This design was run with modified .lib files in place of the original ASAP7 PDK's. Gate delays, capacitances and power were changed (see the excerpt below), so these are not the results of the original ASAP7. The PDK's .lef, .gds and wire RC files are unchanged.

<file path="config.mk">
export PLATFORM = asap7
export DESIGN_NAME = abs_diff_err_monitor
export DESIGN_NICKNAME = d
export VERILOG_FILES = /design/src/rtl/abs_diff_err_monitor.sv
export SDC_FILE = /design/constraint.sdc
export NUM_CORES = 1
export LEC_CHECK = 0
export BUFFER_PORTS_ARGS = -buffer_cell BUFx2_ASAP7_75t_R
export CORE_AREA = 1 1 7.8 6.6
export CORNER = TC
export DETAILED_ROUTE_END_ITERATION = 8
export DIE_AREA = 0 0 8.8 7.6
export GPL_TIMING_DRIVEN = 0
export PLACE_DENSITY = 0.76
export SLEW_MARGIN = 10
export SYNTH_ARGS = -nofsm -noshare
export SYNTH_HDL_FRONTEND = slang
export SYNTH_SLANG_ARGS = --single-unit
export TC_NLDM_LIB_FILES = /design/modified/asap7sc7p5t_AO_RVT_TT_nldm_211120.lib /design/modified/asap7sc7p5t_INVBUF_RVT_TT_nldm_220122.lib /design/modified/asap7sc7p5t_OA_RVT_TT_nldm_211120.lib /design/modified/asap7sc7p5t_SIMPLE_RVT_TT_nldm_211120.lib /design/modified/asap7sc7p5t_SEQ_RVT_TT_nldm_220123.lib
</file>
<file path="constraint.sdc">
# times in ps, capacitances in fF
create_clock -name clk -period 612 [get_ports clk]
set_input_delay 122.4 -clock clk [delete_from_list [all_inputs] [get_ports clk]]
set_output_delay 122.4 -clock clk [all_outputs]
set_load 2 [all_outputs]
</file>
<file path="src/rtl/abs_diff_err_monitor.sv">
// Sweeps all 16 vectors through a 2-bit |a-b| approximate circuit and scores its error.
// Optional ABS_DIFF_MON_SUM_EN adds the err_sum port and its accumulator.
module abs_diff_err_monitor #(
  parameter int ET      = 1,
  parameter int DUT_LAT = 0
) (
  input  logic       clk,
  input  logic       rst_n,
  input  logic       start,
  output logic [3:0] stim_o,
  input  logic [1:0] approx_i,
  output logic       busy,
  output logic       done,
  output logic       pass,
  output logic [1:0] max_err,
  output logic [4:0] viol_cnt,
  output logic [1:0] fsm_state
`ifdef ABS_DIFF_MON_SUM_EN
  ,
  output logic [5:0] err_sum
`endif
);

  localparam int CW = (DUT_LAT > 0) ? $clog2(DUT_LAT + 1) : 1;
  localparam logic [CW-1:0] LAT_MAX = CW'(DUT_LAT);
  localparam logic [1:0] ET_L = 2'(ET);

  typedef enum logic [1:0] {IDLE = 2'd0, RUN = 2'd1, DONE = 2'd2} state_t;

  state_t state;
  logic [CW-1:0] wait_cnt;

  logic [1:0] a, b, exact, err, max_nxt;
  logic signed [2:0] diff;
  logic [4:0] viol_nxt;

  assign fsm_state = state;

  // Exact |a-b| through a signed 3-bit difference, then error against the circuit.
  always_comb begin
    a        = stim_o[1:0];
    b        = stim_o[3:2];
    diff     = $signed({1'b0, a}) - $signed({1'b0, b});
    exact    = diff[2] ? 2'(-diff) : diff[1:0];
    err      = (exact >= approx_i) ? (exact - approx_i) : (approx_i - exact);
    max_nxt  = (err > max_err) ? err : max_err;
    viol_nxt = viol_cnt + {4'd0, (err > ET_L)};
  end

`ifdef ABS_DIFF_MON_SUM_EN
  always_ff @(posedge clk or negedge rst_n) begin
    if (!rst_n) begin
      err_sum <= '0;
    end else if ((state != RUN) && start) begin
      err_sum <= '0;
    end else if ((state == RUN) && (wait_cnt == LAT_MAX)) begin
      err_sum <= err_sum + {4'd0, err};
    end
  end
`endif

  always_ff @(posedge clk or negedge rst_n) begin
    if (!rst_n) begin
      state    <= IDLE;
      wait_cnt <= '0;
      stim_o   <= '0;
      busy     <= 1'b0;
      done     <= 1'b0;
      pass     <= 1'b0;
      max_err  <= '0;
      viol_cnt <= '0;
    end else begin
      case (state)
        IDLE, DONE: begin
          if (start) begin
            state    <= RUN;
            wait_cnt <= '0;
            stim_o   <= '0;
            busy     <= 1'b1;
            done     <= 1'b0;
            pass     <= 1'b0;
            max_err  <= '0;
            viol_cnt <= '0;
          end
        end
        RUN: begin
          // start is deliberately ignored here; a sweep always runs to completion.
          if (wait_cnt == LAT_MAX) begin
            max_err  <= max_nxt;
            viol_cnt <= viol_nxt;
            wait_cnt <= '0;
            if (stim_o == 4'hF) begin
              state <= DONE;
              busy  <= 1'b0;
              done  <= 1'b1;
              pass  <= (viol_nxt == 5'd0);
            end else begin
              stim_o <= stim_o + 4'd1;
            end
          end else begin
            wait_cnt <= wait_cnt + 1'b1;
          end
        end
        default: state <= IDLE;
      endcase
    end
  end

endmodule
</file>
<file path="asap7_excerpts/config.mk">
# From asap7/config.mk (excerpt)
# The design's config.mk overrides what is set with ?=.
export DONT_USE_CELLS          = *x1p*_ASAP7* *xp*_ASAP7*
export DONT_USE_CELLS          += SDF* ICG*
export PLACE_DENSITY ?= 0.60
export MIN_ROUTING_LAYER       ?= M2
export MIN_CLK_ROUTING_LAYER   ?= M4
export MAX_ROUTING_LAYER       ?= M7
</file>
<file path="asap7_excerpts/tech.lef">
# From asap7/lef/asap7_tech_1x_201209.lef (excerpt)
LAYER M1
  TYPE ROUTING ;
  DIRECTION VERTICAL ;
  PITCH 0.036 ;
  WIDTH 0.018 ;
END M1
LAYER M2
  TYPE ROUTING ;
  DIRECTION HORIZONTAL ;
  WIDTH 0.018 ;
  PITCH 0.045 0.036 ;
END M2
LAYER M3
  TYPE ROUTING ;
  DIRECTION VERTICAL ;
  PITCH 0.036 ;
  WIDTH 0.018 ;
END M3
LAYER M4
  TYPE ROUTING ;
  DIRECTION HORIZONTAL ;
  PITCH 0.048 ;
  WIDTH 0.024 ;
END M4
LAYER M5
  TYPE ROUTING ;
  DIRECTION VERTICAL ;
  PITCH 0.048 ;
  WIDTH 0.024 ;
END M5
LAYER M6
  TYPE ROUTING ;
  DIRECTION HORIZONTAL ;
  PITCH 0.064 ;
  WIDTH 0.032 ;
END M6
LAYER M7
  TYPE ROUTING ;
  DIRECTION VERTICAL ;
  PITCH 0.064 ;
  WIDTH 0.032 ;
  TYPE ROUTING ;
  DIRECTION VERTICAL ;
END M7
# From asap7/lef/asap7sc7p5t_28_R_1x_220121a.lef (excerpt)
SITE asap7sc7p5t
  CLASS CORE ;
  SIZE 0.054 BY 0.270 ;
END asap7sc7p5t
</file>
<file path="asap7_excerpts/setRC.tcl">
# From asap7/setRC.tcl (excerpt)
# Resistance in kohm and capacitance in fF, per um of wire. Final timing uses extracted values instead.
set_layer_rc -layer M2 -resistance 4.62311E-02 -capacitance 1.84542E-01
set_layer_rc -layer M3 -resistance 3.63251E-02 -capacitance 1.53955E-01
set_layer_rc -layer M4 -resistance 2.03083E-02 -capacitance 1.89434E-01
set_layer_rc -layer M5 -resistance 1.93005E-02 -capacitance 1.71593E-01
set_layer_rc -layer M6 -resistance 1.18619E-02 -capacitance 1.76146E-01
set_layer_rc -layer M7 -resistance 1.25311E-02 -capacitance 1.47030E-01
set_wire_rc -signal -resistance 3.23151E-02 -capacitance 1.73323E-01
set_wire_rc -clock -resistance 5.13971E-02 -capacitance 1.44549E-01
</file>
<file path="asap7_excerpts/modified/cells.lib">
/* Modified .lib (not the original ASAP7 values) */
/* An excerpt, not the whole library; the values are the modified ones that the flow read. It holds,
   for a selection of cell families, the type with the most total area after synthesis of run 1.
   Some cells of the worst setup path after layout of run 1 are included. Some of that path's arcs
   have their delay table, with only the index points near the path's slews and loads. Where several
   tables fit an arc's edges, the slowest sets its delay; tables that set no delay on this path are
   left out. The other tables are samples, cut to their first index points. Units and nominal
   conditions, the same in each file, are given once. Other cells, attributes and tables are
   omitted. */
/* /design/modified/asap7sc7p5t_AO_RVT_TT_nldm_211120.lib (modified) */
library (asap7sc7p5t_AO_RVT_TT_nldm_211120) {
  delay_model : table_lookup;
  capacitive_load_unit (1,ff);
  leakage_power_unit : "1pW";
  time_unit : "1ps";
  voltage_unit : "1V";
  nom_voltage : 0.7;
  lu_table_template (delay_template_7x7_x1) {
    variable_1 : input_net_transition;
    variable_2 : total_output_net_capacitance;
  }
  cell (AO21x1_ASAP7_75t_R) {
    area : 0.08748;
    leakage_power () {
      value : 105.56;
    }
    pin (Y) {
      direction : output;
      function : "(A1 * A2) + (B)";
    }
    pin (A1) {
      direction : input;
      capacitance : 0.539344;
    }
    pin (A2) {
      direction : input;
      capacitance : 0.552919;
    }
    pin (B) {
      direction : input;
      capacitance : 0.553615;
    }
  }
  cell (AOI22x1_ASAP7_75t_R) {
    area : 0.1458;
    pin (Y) {
      direction : output;
      function : "(!A1 * !B1) + (!A1 * !B2) + (!A2 * !B1) + (!A2 * !B2)";
      timing () {
        related_pin : "A2";
        timing_sense : negative_unate;
        timing_type : combinational;
        when : "(A1 * !B1 * B2)";
        cell_rise (delay_template_7x7_x1) {
          index_1 ("10, 20");
          index_2 ("0.72, 1.44, 2.88");
          values ( \
            "13.101, 16.1185, 21.9359", \
            "16.2709, 19.2764, 25.1542" \
          );
        }
      }
    }
    pin (A1) {
      direction : input;
      capacitance : 1.03911;
    }
    pin (A2) {
      direction : input;
      capacitance : 1.16931;
    }
    pin (B1) {
      direction : input;
      capacitance : 0.948131;
    }
    pin (B2) {
      direction : input;
      capacitance : 1.08771;
    }
  }
}
/* /design/modified/asap7sc7p5t_INVBUF_RVT_TT_nldm_220122.lib (modified) */
library (asap7sc7p5t_INVBUF_RVT_TT_nldm_211120) {
  lu_table_template (delay_template_7x7_x1) {
    variable_1 : input_net_transition;
    variable_2 : total_output_net_capacitance;
  }
  cell (BUFx2_ASAP7_75t_R) {
    area : 0.0729;
    pin (Y) {
      direction : output;
      function : "A";
      timing () {
        related_pin : "A";
        timing_sense : positive_unate;
        timing_type : combinational;
        cell_rise (delay_template_7x7_x1) {
          index_1 ("5, 10");
          index_2 ("1.44, 2.88");
          values ( \
            "15.5966, 18.6502", \
            "17.2338, 20.2232" \
          );
        }
      }
    }
    pin (A) {
      direction : input;
      capacitance : 0.42208;
    }
  }
  cell (BUFx6f_ASAP7_75t_R) {
    area : 0.1458;
    leakage_power () {
      value : 552.517;
    }
    pin (Y) {
      direction : output;
      function : "A";
    }
    pin (A) {
      direction : input;
      capacitance : 0.950267;
    }
  }
  cell (INVx1_ASAP7_75t_R) {
    area : 0.04374;
    leakage_power () {
      value : 65.9949;
    }
    pin (Y) {
      direction : output;
      function : "!A";
      timing () {
        related_pin : "A";
        timing_sense : negative_unate;
        timing_type : combinational;
        cell_fall (delay_template_7x7_x1) {
          index_1 ("5, 10");
          index_2 ("2.88, 5.76, 11.52");
          values ( \
            "15.0398, 25.7873, 47.314", \
            "17.0623, 27.7716, 49.1752" \
          );
        }
      }
    }
    pin (A) {
      direction : input;
      capacitance : 0.669522;
    }
  }
}
/* /design/modified/asap7sc7p5t_OA_RVT_TT_nldm_211120.lib (modified) */
library (asap7sc7p5t_OA_RVT_TT_nldm_211120) {
  lu_table_template (delay_template_7x7_x1) {
    variable_1 : input_net_transition;
    variable_2 : total_output_net_capacitance;
  }
  cell (OAI21x1_ASAP7_75t_R) {
    area : 0.11664;
    leakage_power () {
      value : 149.891;
    }
    pin (Y) {
      direction : output;
      function : "(!A1 * !A2) + (!B)";
      timing () {
        related_pin : "A1";
        timing_sense : negative_unate;
        timing_type : combinational;
        cell_rise (delay_template_7x7_x1) {
          index_1 ("5, 10, 20");
          index_2 ("0.72, 1.44");
          values ( \
            "6.92217, 8.83154", \
            "7.93856, 9.86709", \
            "10.0468, 12.0754" \
          );
        }
      }
    }
    pin (A1) {
      direction : input;
      capacitance : 1.02341;
    }
    pin (A2) {
      direction : input;
      capacitance : 0.876297;
    }
    pin (B) {
      direction : input;
      capacitance : 1.15063;
    }
  }
}
/* /design/modified/asap7sc7p5t_SIMPLE_RVT_TT_nldm_211120.lib (modified) */
library (asap7sc7p5t_SIMPLE_RVT_TT_nldm_211120) {
  lu_table_template (delay_template_7x7_x1) {
    variable_1 : input_net_transition;
    variable_2 : total_output_net_capacitance;
  }
  power_lut_template (power_template_7x7_x1) {
    variable_1 : input_transition_time;
    variable_2 : total_output_net_capacitance;
  }
  cell (AND4x1_ASAP7_75t_R) {
    area : 0.10206;
    leakage_power () {
      value : 65.4107;
    }
    pin (Y) {
      direction : output;
      function : "(A * B * C * D)";
      timing () {
        related_pin : "C";
        timing_sense : positive_unate;
        timing_type : combinational;
        cell_fall (delay_template_7x7_x1) {
          index_1 ("20, 40");
          index_2 ("0.72, 1.44");
          values ( \
            "17.054, 19.2743", \
            "21.6455, 23.9406" \
          );
        }
      }
      internal_power () {
        related_pin : "D";
        rise_power (power_template_7x7_x1) {
          index_1 ("5, 10");
          index_2 ("0.72, 1.44");
          values ( \
            "0.103286, 0.106943", \
            "0.100023, 0.103578" \
          );
        }
      }
    }
    pin (A) {
      direction : input;
      capacitance : 0.475696;
    }
    pin (B) {
      direction : input;
      capacitance : 0.442017;
    }
    pin (C) {
      direction : input;
      capacitance : 0.439443;
    }
    pin (D) {
      direction : input;
      capacitance : 0.454223;
    }
  }
  cell (MAJx2_ASAP7_75t_R) {
    area : 0.13122;
    leakage_power () {
      value : 169.111;
    }
    pin (Y) {
      direction : output;
      function : "(A * B) + (A * C) + (B * C)";
      timing () {
        related_pin : "A";
        timing_sense : positive_unate;
        timing_type : combinational;
        cell_rise (delay_template_7x7_x1) {
          index_1 ("5, 10, 20");
          index_2 ("1.44, 2.88");
          values ( \
            "22.6788, 26.703", \
            "24.2225, 28.2388", \
            "27.6077, 31.6083" \
          );
        }
      }
    }
    pin (A) {
      direction : input;
      capacitance : 0.549809;
    }
    pin (B) {
      direction : input;
      capacitance : 1.03749;
    }
    pin (C) {
      direction : input;
      capacitance : 0.882289;
    }
  }
  cell (NAND2x1_ASAP7_75t_R) {
    area : 0.08748;
    leakage_power () {
      value : 68.4266;
    }
    pin (Y) {
      direction : output;
      function : "(!A) + (!B)";
      timing () {
        related_pin : "A";
        timing_sense : negative_unate;
        timing_type : combinational;
        cell_rise (delay_template_7x7_x1) {
          index_1 ("5, 10");
          index_2 ("0.72, 1.44, 2.88");
          values ( \
            "9.33939, 12.0072, 17.2105", \
            "10.8833, 13.6386, 18.8246" \
          );
        }
      }
    }
    pin (A) {
      direction : input;
      capacitance : 0.81195;
    }
    pin (B) {
      direction : input;
      capacitance : 0.812071;
    }
  }
  cell (NOR2x1_ASAP7_75t_R) {
    area : 0.08748;
    leakage_power () {
      value : 68.9328;
    }
    pin (Y) {
      direction : output;
      function : "(!A * !B)";
      timing () {
        related_pin : "A";
        timing_sense : negative_unate;
        timing_type : combinational;
        cell_rise (delay_template_7x7_x1) {
          index_1 ("5, 10");
          index_2 ("0.72, 1.44");
          values ( \
            "7.21701, 9.39869", \
            "8.38622, 10.5851" \
          );
        }
      }
    }
    pin (A) {
      direction : input;
      capacitance : 1.08147;
    }
    pin (B) {
      direction : input;
      capacitance : 1.09855;
    }
  }
  cell (OR3x1_ASAP7_75t_R) {
    area : 0.08748;
    leakage_power () {
      value : 67.1748;
    }
    pin (Y) {
      direction : output;
      function : "(A) + (B) + (C)";
      timing () {
        related_pin : "B";
        timing_sense : positive_unate;
        timing_type : combinational;
        cell_fall (delay_template_7x7_x1) {
          index_1 ("20, 40, 80");
          index_2 ("0.72, 1.44, 2.88, 5.76");
          values ( \
            "31.5854, 35.2443, 41.2974, 51.7977", \
            "36.1553, 39.8587, 45.9615, 56.4961", \
            "43.0349, 46.9273, 53.2446, 64.091" \
          );
        }
      }
      internal_power () {
        related_pin : "C";
        rise_power (power_template_7x7_x1) {
          index_1 ("5, 10, 20");
          index_2 ("0.72, 1.44");
          values ( \
            "0.114952, 0.119762", \
            "0.110714, 0.115434", \
            "0.106302, 0.109993" \
          );
        }
      }
    }
    pin (A) {
      direction : input;
      capacitance : 0.615169;
    }
    pin (B) {
      direction : input;
      capacitance : 0.575184;
    }
    pin (C) {
      direction : input;
      capacitance : 0.575482;
    }
  }
  cell (TIEHIx1_ASAP7_75t_R) {
    area : 0.04374;
    leakage_power () {
      value : 0.605015;
    }
    pin (H) {
      direction : output;
      function : "1";
    }
  }
  cell (XNOR2x2_ASAP7_75t_R) {
    area : 0.16038;
    leakage_power () {
      value : 193.96;
    }
    pin (Y) {
      direction : output;
      function : "(A * B) + (!A * !B)";
      timing () {
        related_pin : "A";
        timing_sense : positive_unate;
        timing_type : combinational;
        when : "B";
        cell_rise (delay_template_7x7_x1) {
          index_1 ("5, 10");
          index_2 ("1.44, 2.88");
          values ( \
            "16.3112, 19.0639", \
            "17.1712, 19.9236" \
          );
        }
      }
    }
    pin (A) {
      direction : input;
      capacitance : 0.729491;
    }
    pin (B) {
      direction : input;
      capacitance : 0.705261;
    }
  }
}
/* /design/modified/asap7sc7p5t_SEQ_RVT_TT_nldm_220123.lib (modified) */
library (asap7sc7p5t_SEQ_RVT_TT_nldm_220123) {
  lu_table_template (delay_template_7x7) {
    variable_1 : input_net_transition;
    variable_2 : total_output_net_capacitance;
  }
  power_lut_template (passive_power_template_7x1) {
    variable_1 : input_transition_time;
  }
  cell (DFFASRHQNx1_ASAP7_75t_R) {
    area : 0.37908;
    leakage_power () {
      value : 196.217;
    }
    pin (QN) {
      direction : output;
      function : "IQN";
      timing () {
        related_pin : "CLK";
        timing_sense : non_unate;
        timing_type : rising_edge;
        cell_rise (delay_template_7x7) {
          index_1 ("5, 10, 20");
          index_2 ("0.72, 1.44");
          values ( \
            "51.286, 56.4726", \
            "53.0107, 58.1956", \
            "56.3661, 61.5683" \
          );
        }
      }
    }
    pin (CLK) {
      direction : input;
      capacitance : 0.41198;
      internal_power () {
        when : "(!D * !RESETN * !SETN * !QN)";
        rise_power (passive_power_template_7x1) {
          index_1 ("5, 10");
          values ( \
            "0.20026, 0.198081" \
          );
        }
      }
    }
    pin (D) {
      direction : input;
      capacitance : 0.499894;
    }
    pin (RESETN) {
      direction : input;
      capacitance : 0.658413;
    }
    pin (SETN) {
      direction : input;
      capacitance : 0.960711;
    }
    ff (IQN,IQNN) {
      clear : "!SETN";
      clocked_on : "CLK";
      next_state : "!D";
      preset : "!RESETN";
    }
  }
}
</file>
Results with the modified .lib:
### Cells and area after synthesis of run 1, for the excerpt's cell types

Instances and area
* DFFASRHQNx1: count 16, total area 6.065 um2
* OR3x1: count 11, total area 0.962 um2
* AND4x1: count 8, total area 0.816 um2
* AO21x1: count 9, total area 0.787 um2
* INVx1: count 15, total area 0.656 um2
* BUFx6f: count 4, total area 0.583 um2
* OAI21x1: count 5, total area 0.583 um2
* NAND2x1: count 5, total area 0.437 um2
* NOR2x1: count 5, total area 0.437 um2
* BUFx2: count 5, total area 0.364 um2
* XNOR2x2: count 2, total area 0.321 um2
* MAJx2: count 2, total area 0.262 um2
* AOI22x1: count 1, total area 0.146 um2
* TIEHIx1: count 1, total area 0.044 um2
* other types (13): count 31, total area 3.251 um2
* all cells: count 120, total area 15.717 um2

### Worst setup path after layout of run 1, arc by arc

Loads are pin plus wire capacitance. Wire resistance can move a delay away from a plain table lookup.

* path kind: input port to flip-flop
* input arrival: 122.4 ps

Arc by arc
* BUFx2: timing arc A->Y, edges rise->rise, input wire delay 0.0 ps, input slew 0.1 ps, fanout 2, load capacitance 1.46 fF, cell delay 14.0 ps
* INVx1: timing arc A->Y, edges rise->fall, input wire delay 0.0 ps, input slew 9.8 ps, fanout 4, load capacitance 3.09 fF, cell delay 17.7 ps
* AND4x1: timing arc C->Y, edges fall->fall, input wire delay 0.2 ps, input slew 27.5 ps, fanout 1, load capacitance 0.87 fF, cell delay 19.2 ps
* OR4x1: timing arc B->Y, edges fall->fall, input wire delay 0.1 ps, input slew 7.9 ps, fanout 2, load capacitance 1.56 fF, cell delay 40.3 ps
* OR3x1: timing arc A->Y, edges fall->fall, input wire delay 0.2 ps, input slew 20.6 ps, fanout 7, load capacitance 5.75 fF, cell delay 50.3 ps
* OR3x1: timing arc B->Y, edges fall->fall, input wire delay 0.7 ps, input slew 47.8 ps, fanout 1, load capacitance 1.49 fF, cell delay 41.4 ps
* AOI22x1: timing arc A2->Y, edges fall->rise, input wire delay 0.2 ps, input slew 18.7 ps, fanout 1, load capacitance 0.58 fF, cell delay 15.3 ps

* arrival: 321.9 ps
* required time: 631.2 ps
* path slack: 309.3 ps

Results with the modified .lib:
==> run_results.csv, run 1 <==
group,metric,value,unit
status,status,"finished, final reports clean",
synth,avgSynthCellArea,0.131,sq um
synth,synthFlopType,"DFFASRHQNx1",
route,firstDrtPassIters,3,
cells_and_area,num_antenna_cells,0,
sta,hold_viol,0,
cells_and_area,nets,165,
clock_network,cts_resized,0,
route,ant_nets,0,
sta,rsz0062_at_grt,"false",
synth,syn_area,15.7,sq um
power,p_per_area,10900,nW/um^2
setup_path,path_class,"in -> reg",
placement,io_buffers,20,
cells_and_area,n_fill_cell,209,
clock_network,clock-root-buffer,"BUFx2",
clock_network,cts_buffers,3,
route,via_per_inst,5.78,
global_route,grt_pass1_vias,1129,
route,avgRoutedWirePerCell,1.46,um
cells_and_area,syn_to_final_growth,23.0,%
synth,yosysTopAreaCell,"DFFASRHQNx1",
sta,max_slew_margin,75.3,%
synth,netlist_instances,120,
clock_network,insertion_delay,38,ps
clock_network,clkTransAtPathRegs,25,ps
global_route,track_usage,5.67,%
worst_hold_path,holdPathEnd,"stim_o[3]",
synth,yosys.cell_count.top_type,"DFFASRHQNx1",
clock_network,holdBufCountCts,0,
sta,max_freq,3300,MHz
global_route,overflow,0,
sta,tightest_slew,79.1,ps
synth,yosys_register_bits,16,
setup_path,rr_startpoint,"stim_o[3]",
sta,finalClockSkew,2.69,ps
flow_run,maxCapViolations,0,
clock_network,cts_sinks,16,
synth,synth_top_area_share,38.6,%
route,num_vias,1150,
synth,synth_common_cells,"16 x DFFASRHQNx1, 15 x INVx1, 11 x OR3x1",
sta,fin_crit_sh,49.5,%
placement,place_hpwl,232,um
setup_path,r2r_slack,324,ps
route,wl_m3,144,um
global_route,grt_max_degree,17,
power,vdd_drop_max,2.96,mV
route,first_iter_violations,30,
clock_network,cts_tree,"built",
sta,finalSetupViolCount,0,
setup_path,r2r_end,"viol_cnt[3]",
placement,placed_cells,195,
worst_hold_path,hp-start,"stim_o[3]",
floorplan,die_area,66.9,sq um
floorplan,die_h,7.60,um
synth,yosys-top-cells-area,"DFFASRHQNx1 39%, OR3x1 6.1%, AND4x1 5.2%, AO21x1 5.0%, AND2x2 4.5%",
setup_path,rr_worst_depth,6,
synth,ys_warn_count,1,
worst_hold_path,hold_path.class,"reg -> reg",
clock_network,clk_path_buf_depth,2,
setup_path,crit_path_start,"approx_i[0]",
sta,maxSlewViolCount,0,
power,power_leakage,0.0131,uW
sta,hold-worst-slack,64.1,ps
route,routed_wl,291,um
setup_path,worstPathArrival,322,ps
route,drc_errors,0,
sta,fin_setup_tns,0,ps
clock_network,cts_htree_levels,1,
floorplan,io_pins,21,
route,wl_m4,23,um
route,drt-m2-wl,112,um
placement,place_area,19.0,sq um
placement,gp_congestion,0.468,
floorplan,initial_utilization,43.1,%
worst_hold_path,min_path_cells,1,
setup_path,required,631,ps
setup_path,start_kind,"input port",
cells_and_area,postLayoutCellArea,19.3,sq um
clock_network,cts_setup_buffers,0,
floorplan,die_x,8.80,um
global_route,grt_pass1_wl,487,um
cells_and_area,layout.cells.non_filler,199,
sta,timing.final.crit_period,303,ps
floorplan,rows,20,
cells_and_area,drive_gt1_share,35.8,%
setup_path,crit_fanout,7,
synth,netlist-cell-type-count,27,
setup_path,endpoint_kind,"flip-flop",
floorplan,core_area,36.5,sq um
synth,postSynth.asyncResetShare,100,%
synth,ys_seq_area_share,38.6,%
## routing by layer
| layer | global-route usage (%) | up-vias | part of all wire [%] |
|---|---|---|---|
| M6 | 0 | 0 | 0 |
| M7 | 0 | - | 0 |
| M5 | 1.37 | 0 | 3.4 |
| M2 | 12.1 | 613 | 38 |
| M3 | 11.8 | 57 | 49 |
| M1 | - | 467 | - |
| M4 | 2.41 | 13 | 7.9 |
## flip-flops by register name, summed over array words and instances, names as in the netlist
name and flops:
fsm_state 2, busy 1, stim_o 4, max_err 2, done 1, pass 1
viol_cnt 5
## layout make-up
type / instances / area, sq um / share of cell area (%)
clock buffer: 4 / 0.335 / 1.73
tap: 40 / 1.17 / 6.03
sequential: 16 / 6.07 / 31.4
inverter: 19 / 0.991 / 5.13
timing repair buffer: 20 / 1.46 / 7.54
tie: 16 / 0.700 / 3.62
buffer: 9 / 0.948 / 4.90
multi-input combinational: 75 / 7.67 / 39.7
## cells by family (layout without fill, tap and decap cells)
kind of cell               Yosys count  count (layout)  synth area share [%]
xor gates and xnor gates             2               2                  2.04
and+or+nand+nor                     47              47                  27.9
DFF                                 16              16                  38.6
other                                1              16                 0.278
adders and majority gates            2               2                  1.67
buffers and inverters               28              52                  12.3
AOI/OAI and AO/OA                   24              24                  17.2
## power breakdown
part           leakage, uW  switching, uW  internal [uW]  total (uW)
logic               0.0108           73.1           73.4         146
registers          0.00186           8.88           36.4        45.3
clock network     0.000460           9.12           9.24        18.4
total               0.0131           91.1            119         210
## metrics by stage
| step | setup WS [ps] | utilization [%] | power [uW] |
|---|---|---|---|
| floorplan | 295 | - | 166 |
| global placement | 269 | 52.1 | 191 |
| detailed placement | 265 | 52.1 | 193 |
| CTS | 310 | 53.0 | 212 |
| global route | 304 | 53.0 | 219 |
| finish | 309 | 53.0 | 210 |
## critical path: stages
cell,delay [ps]
BUFx2,14
INVx1,18
AND4x1,19
OR4x1,40
OR3x1,50
OR3x1,41
AOI22x1,15
## cell usage in the layout (no fill, tap or decap)
cell / instances
AND4x1: 8
NOR3x1: 1
AND3x1: 2
OR3x1: 11
OR4x1: 4
BUFx2: 28
INVx4: 2
NAND2x1: 5
OR5x1: 1
OR2x2: 2
INVx5: 1
NOR2x1: 5
BUFx6f: 4
OA21x2: 5
DFFASRHQNx1: 16
OAI21x1: 5
AO21x1: 9
OA211x2: 1
BUFx4f: 1
INVx1: 15
TIEHIx1: 16
MAJx2: 2
AO221x1: 1
AOI221x1: 2
XNOR2x2: 2
INVx2: 1
AND2x2: 8
AOI22x1: 1
## worst max-delay path by stage
| stage | slack (ps) | end | cells after the start |
|---|---|---|---|
| floorplan | 295 | viol_cnt[3] | 6 |
| CTS | 310 | viol_cnt[3] | 7 |
| finish | 309 | viol_cnt[3] | 7 |
| global route | 304 | viol_cnt[3] | 7 |
| detailed placement | 265 | viol_cnt[3] | 7 |
| global placement | 269 | viol_cnt[3] | 7 |
(Power assumes the default switching activity.)
==> inputs of run 2 (changes only) <==
==> constraint.sdc (replaced) <==
# times in ps, capacitances in fF
create_clock -name clk -period 281 [get_ports clk]
set_input_delay 56.2 -clock clk [delete_from_list [all_inputs] [get_ports clk]]
set_output_delay 56.2 -clock clk [all_outputs]
set_load 2 [all_outputs]
Results with the modified .lib:
==> run 2 against run 1 <==
Net effect: via count up 1.4%; wire length fell by 0.34%; sequential power up 110%; combinational power rose by 130%; hold slack got worse by 49 ps; cell count up 1.5%; die area is the same; non-clock buffer count increased by 3; global-route usage barely moved; design area rose by 1.4%; largest cell class unchanged.
==> run_results.csv, run 2 (synthesized netlist as in run 1, its figures left out) <==
group,metric,value,unit
cells_and_area,reg.largest.list,"viol_cnt: 5 flops, stim_o: 4 flops",
power,power_leakage,0.0136,uW
cells_and_area,n_fill_cell,205,
floorplan,core_area,36.5,sq um
power,p_per_area,24000,nW/um^2
worst_hold_path,hold_path.class,"in -> async",
cells_and_area,syn_to_final_growth,24.8,%
sta,worst_slack,9.63,ps
clock_network,cts_sinks,16,
floorplan,initial_utilization,43.1,%
global_route,grt_pass1_vias,1133,
sta,hold_viol,0,
sta,tightest_slew,79.2,ps
route,firstDrtPassIters,3,
sta,max_freq,3690,MHz
placement,dp_worst_setup_slack,-6.61,ps
power,power,471,uW
flow_run,maxCapViolations,0,
sta,finalSetupViolCount,0,
clock_network,insertion_delay,38,ps
sta,maxSlewViolCount,0,
global_route,track_usage,5.68,%
setup_path,endpoint_kind,"flip-flop",
cells_and_area,layout_commonest_cell,"BUFx2",
cells_and_area,multiInputGateArea,7.68,sq um
setup_path,required,303,ps
power,vdd_drop_max,6.77,mV
placement,place_hpwl,232,um
clock_network,clock-root-buffer,"BUFx2",
cells_and_area,regMostFlops,"viol_cnt",
global_route,grt_pass1_wl,487,um
route,num_vias,1166,
cells_and_area,largest_reg_flops,5,
route,via_per_inst,5.77,
clock_network,cts_htree_levels,1,
cells_and_area,layout_common_cells,"28 x BUFx2, 16 x DFFASRHQNx1, 16 x TIEHIx1, 15 x INVx1, 10 x OR3x1",
sta,max_slew_margin,75.2,%
route,drc_errors,0,
route,ant_nets,0,
sta,rsz0062_at_grt,"false",
sta,finalClockSkew,3.05,ps
floorplan,die_h,7.60,um
placement,io_buffers,20,
sta,fin_crit_sh,96.6,%
sta,hold-worst-slack,15.5,ps
setup_path,worstPathArrival,293,ps
status,status,"finished, final reports clean",
clock_network,clkTransAtPathRegs,25,ps
clock_network,cts_tree,"built",
sta,timing.final.crit_period,271,ps
route,avgRoutedWirePerCell,1.44,um
global_route,grt_max_degree,17,
cells_and_area,seq_area,6.07,sq um
floorplan,rows,20,
placement,placed_cells,195,
cells_and_area,drive_gt1_share,37.7,%
floorplan,io_pins,21,
clock_network,cts_buffers,3,
cells_and_area,nets,168,
placement,gp_congestion,0.468,
cells_and_area,final_core_util,53.8,%
floorplan,die_x,8.80,um
cells_and_area,num_antenna_cells,0,
route,routed_wl,290,um
route,first_iter_violations,26,
floorplan,die_area,66.9,sq um
setup_path,start_kind,"flip-flop",
clock_network,clk_path_buf_depth,2,
cells_and_area,layout.cells.non_filler,202,
setup_path,path_class,"reg -> reg",
setup_path,crit_fanout,8,
global_route,overflow,0,
[run 2: layout make-up]
type	count	share of cell area, %
plain buffers	9	4.83
clock buffers	4	1.71
flip-flops and latches	16	30.9
inverters	19	5.06
multi-input cells	75	39.2
well taps	40	5.95
tie cells	16	3.57
repair buffers	23	8.77
[run 2: through the flow]
stage / TNS [ps] / area, sq um
floorplan: 0 / 16.4
global placement: -3.45 / 19.0
detailed placement: -6.61 / 19.0
CTS: 0 / 19.4
global route: 0 / 19.6
finish: 0 / 19.6
[run 2: worst paths after layout]
kind | startpoint | endpoint | slack [ps] | cells past startpoint
min in group clk | start | fsm_state[1] | 37 | 3
worst max register to register | stim_o[0] | viol_cnt[2] | 10 | 8
worst min register to register | max_err[0] | max_err[0] | 65 | 1
max in group asynchronous | rst_n | busy | 246 | 1
worst min-delay path | rst_n | viol_cnt[3] | 15 | 1
worst max-delay path | stim_o[0] | viol_cnt[2] | 10 | 8
[run 2: timing repair]
| action | in CTS | in global routing |
|---|---|---|
| hold endpoints to repair | 0 | 0 |
| gates resized for setup | 0 | 1 |
| cloned | 0 | 0 |
| hold buffers | 0 | 0 |
| setup buffers | 1 | 2 |
| endpoints found under the setup margin | 2 | 2 |
| pin swaps | 0 | 1 |
[run 2: worst max-delay path, cell delays in order (launching register included)]
cell,delay (ps)
DFFASRHQNx1,61
BUFx6f,21
INVx4,12
AND4x1,15
OR4x1,40
OR4x1,40
BUFx6f,21
OR3x1,30
NAND2x1,12
[run 2: report_power, final]
part / internal [uW] / switching, uW
Combinational: 172 / 163
Clock: 20.1 / 19.8
Sequential: 79.3 / 17.3
[run 2: routing by layer]
layer	wire, um	share of wire (%)	track usage [%]
M7	0	0	0
M6	0	0	0
M5	10	3.4	1.37
M4	24	8.3	2.41
M3	142	49	11.8
M2	113	39	12.1
==> inputs of run 3 (changes only) <==
--- a/config.mk
+++ b/config.mk
@@ -6,12 +6,12 @@
 export NUM_CORES = 1
 export LEC_CHECK = 0
 export BUFFER_PORTS_ARGS = -buffer_cell BUFx2_ASAP7_75t_R
-export CORE_AREA = 1 1 7.8 6.6
+export CORE_AREA = 1 1 8 6.5
 export CORNER = TC
 export DETAILED_ROUTE_END_ITERATION = 8
-export DIE_AREA = 0 0 8.8 7.6
+export DIE_AREA = 0 0 9 7.5
 export GPL_TIMING_DRIVEN = 0
-export PLACE_DENSITY = 0.76
+export PLACE_DENSITY = 0.75
 export SLEW_MARGIN = 10
 export SYNTH_ARGS = -nofsm -noshare
 export SYNTH_HDL_FRONTEND = slang
==> constraint.sdc (replaced) <==
# times in ps, capacitances in fF
create_clock -name clk -period 250 [get_ports clk]
set_input_delay 50 -clock clk [delete_from_list [all_inputs] [get_ports clk]]
set_output_delay 50 -clock clk [all_outputs]
set_load 2 [all_outputs]
Results with the modified .lib:
==> run 3 against run 2 <==
Net effect: the flow now finishes with violations (negative setup slack); sequential power up 13%; combinational power increased by 26%; sequential cell count stayed put; clock skew down 1.7 ps; total power grew 22%; global-route usage grew 0.40 points; critical endpoint unchanged; critical path type unchanged; hold slack lost 7.7 ps; utilization increased by 1.3 points; register-to-register slack got worse by 22 ps; via count up 3.6%; clock power grew 11%; cell count is 5.0% higher; highest routed layer unchanged.
==> run_results.csv, run 3 (synthesized netlist as in run 1, its figures left out) <==
group,metric,value,unit
status,status,"finished with violations",
status,violations,"negative setup slack",
route,via_per_inst,5.70,
placement,gp_congestion,0.487,
cells_and_area,drive_gt1_share,43.0,%
global_route,grt_max_degree,17,
clock_network,clkTransAtPathRegs,26,ps
sta,finalClockSkew,1.37,ps
sta,max_freq,3810,MHz
setup_path,worstPathArrival,285,ps
route,firstDrtPassIters,2,
route,routed_wl,307,um
placement,dp_worst_setup_slack,-26.0,ps
setup_path,start_kind,"flip-flop",
cells_and_area,reg.largest.list,"viol_cnt: 5 flops, stim_o: 4 flops",
global_route,overflow,0,
route,drc_errors,0,
route,avgRoutedWirePerCell,1.45,um
clock_network,cts_htree_levels,1,
floorplan,die_x,9,um
cells_and_area,layout_commonest_cell,"BUFx2",
cells_and_area,n_fill_cell,192,
sta,max_slew_margin,72.2,%
sta,finalSetupViolCount,5,
sta,fin_crit_sh,105,%
floorplan,core_area,37.6,sq um
cells_and_area,layout.cells.non_filler,212,
setup_path,cp_slowest_stage_delay,59,ps
setup_path,required,272,ps
power,p_per_area,27800,nW/um^2
flow_run,maxCapViolations,0,
clock_network,clock-root-buffer,"BUFx2",
floorplan,die_h,7.50,um
cells_and_area,final_core_util,55.1,%
sta,maxSlewViolCount,0,
setup_path,path_cells,"BUFx6f > INVx4 > AND4x1 > OR4x1 > OR4x1 > BUFx6f > OR3x1 > NAND2x1",
cells_and_area,nets,178,
sta,fin_setup_tns,-42.4,ps
sta,tightest_slew,89.1,ps
sta,timing.final.crit_period,262,ps
route,first_iter_violations,32,
placement,io_buffers,20,
cells_and_area,syn_to_final_growth,31.8,%
floorplan,die_area,67.5,sq um
placement,place_hpwl,224,um
setup_path,path_class,"reg -> reg",
clock_network,cts_buffers,3,
floorplan,io_pins,21,
cells_and_area,layout_common_cells,"27 x BUFx2, 16 x DFFASRHQNx1, 16 x TIEHIx1, 14 x INVx1, 12 x BUFx3",
route,ant_nets,0,
clock_network,cts_tree,"built",
global_route,grt_pass1_wl,520,um
worst_hold_path,hold_path.class,"in -> async",
clock_network,cts_sinks,16,
setup_path,endpoint_kind,"flip-flop",
sta,worst_slack,-12.3,ps
cells_and_area,largest_reg_flops,5,
floorplan,rows,20,
clock_network,insertion_delay,37,ps
power,power_leakage,0.0159,uW
setup_path,worst_path_max_delay_cell,"DFFASRHQNx1",
sta,rsz0062_at_grt,"true",
floorplan,initial_utilization,41.8,%
sta,hold_viol,0,
setup_path,crit_family,"simple AND/OR/NAND/NOR gates",
global_route,grt_pass1_vias,1186,
clock_network,clk_path_buf_depth,2,
setup_path,crit_fanout,8,
cells_and_area,regMostFlops,"viol_cnt",
placement,placed_cells,195,
power,vdd_drop_max,7.95,mV
setup_path,critPathBufInv,3,
global_route,track_usage,6.08,%
route,num_vias,1208,
setup_path,r2r_slack,-12,ps
cells_and_area,num_antenna_cells,0,
clock_network,holdBufCountCts,0,
[run 3: final cells by class]
type | instances | area (sq um) | area share (%)
well taps | 40 | 1.17 | 5.63
multi-input cells | 75 | 7.76 | 37.4
clock buffers | 4 | 0.335 | 1.62
flip-flops and latches | 16 | 6.07 | 29.3
inverters | 19 | 1.02 | 4.93
plain buffers | 8 | 0.875 | 4.22
tie cells | 16 | 0.700 | 3.38
repair buffers | 34 | 2.80 | 13.5
[run 3: timing repair]
item	4_1_cts	5_1_grt
setup buffers	12	2
gates resized for setup	1	5
pin swaps	8	4
gates cloned	0	0
hold endpoints to repair	0	0
endpoints found under the setup margin	6	9
[run 3: final timing paths]
path	from	end	cells after the start
worst min register to register	busy	busy	2
worst min-delay path	rst_n	done	1
worst max register to register	stim_o[1]	viol_cnt[2]	8
max in group asynchronous	rst_n	fsm_state[1]	1
min in group clk	start	max_err[1]	3
worst max-delay path	stim_o[1]	viol_cnt[2]	8
[run 3: per-stage QoR]
step | power, uW | hold slack [ps] | instance area [sq um]
CTS | 569 | 9.22 | 20.5
floorplan | 407 | 28.8 | 16.4
detailed placement | 473 | 55.9 | 19.0
finish | 577 | 7.75 | 20.7
global placement | 468 | 55.8 | 19.0
global route | 603 | 8.84 | 20.7
[run 3: metal layers]
| metal | wire length, um | GRT usage (%) | vias up |
|---|---|---|---|
| M2 | 122 | 14.1 | 644 |
| M1 | - | - | 493 |
| M7 | 0 | 0 | - |
| M4 | 24 | 2.39 | 12 |
| M5 | 8 | 1.27 | 0 |
| M6 | 0 | 0 | 0 |
| M3 | 151 | 12.0 | 59 |
[run 3: power by group]
| group | switching, uW | leakage [uW] | internal, uW | total [uW] |
|---|---|---|---|---|
| registers | 20.1 | 0.00186 | 89.2 | 109 |
| clock network | 21.7 | 0.000460 | 22.6 | 44.3 |
| logic | 194 | 0.0136 | 229 | 423 |
| total | 236 | 0.0159 | 341 | 577 |
[run 3: worst register-to-register path: cells and delay by family (launching register included)]
| family | cells | stage delay [ps] |
|---|---|---|
| DFF | 1 | 59 |
| buffers and inverters | 3 | 51 |
| and+or+nand+nor | 5 | 138 |
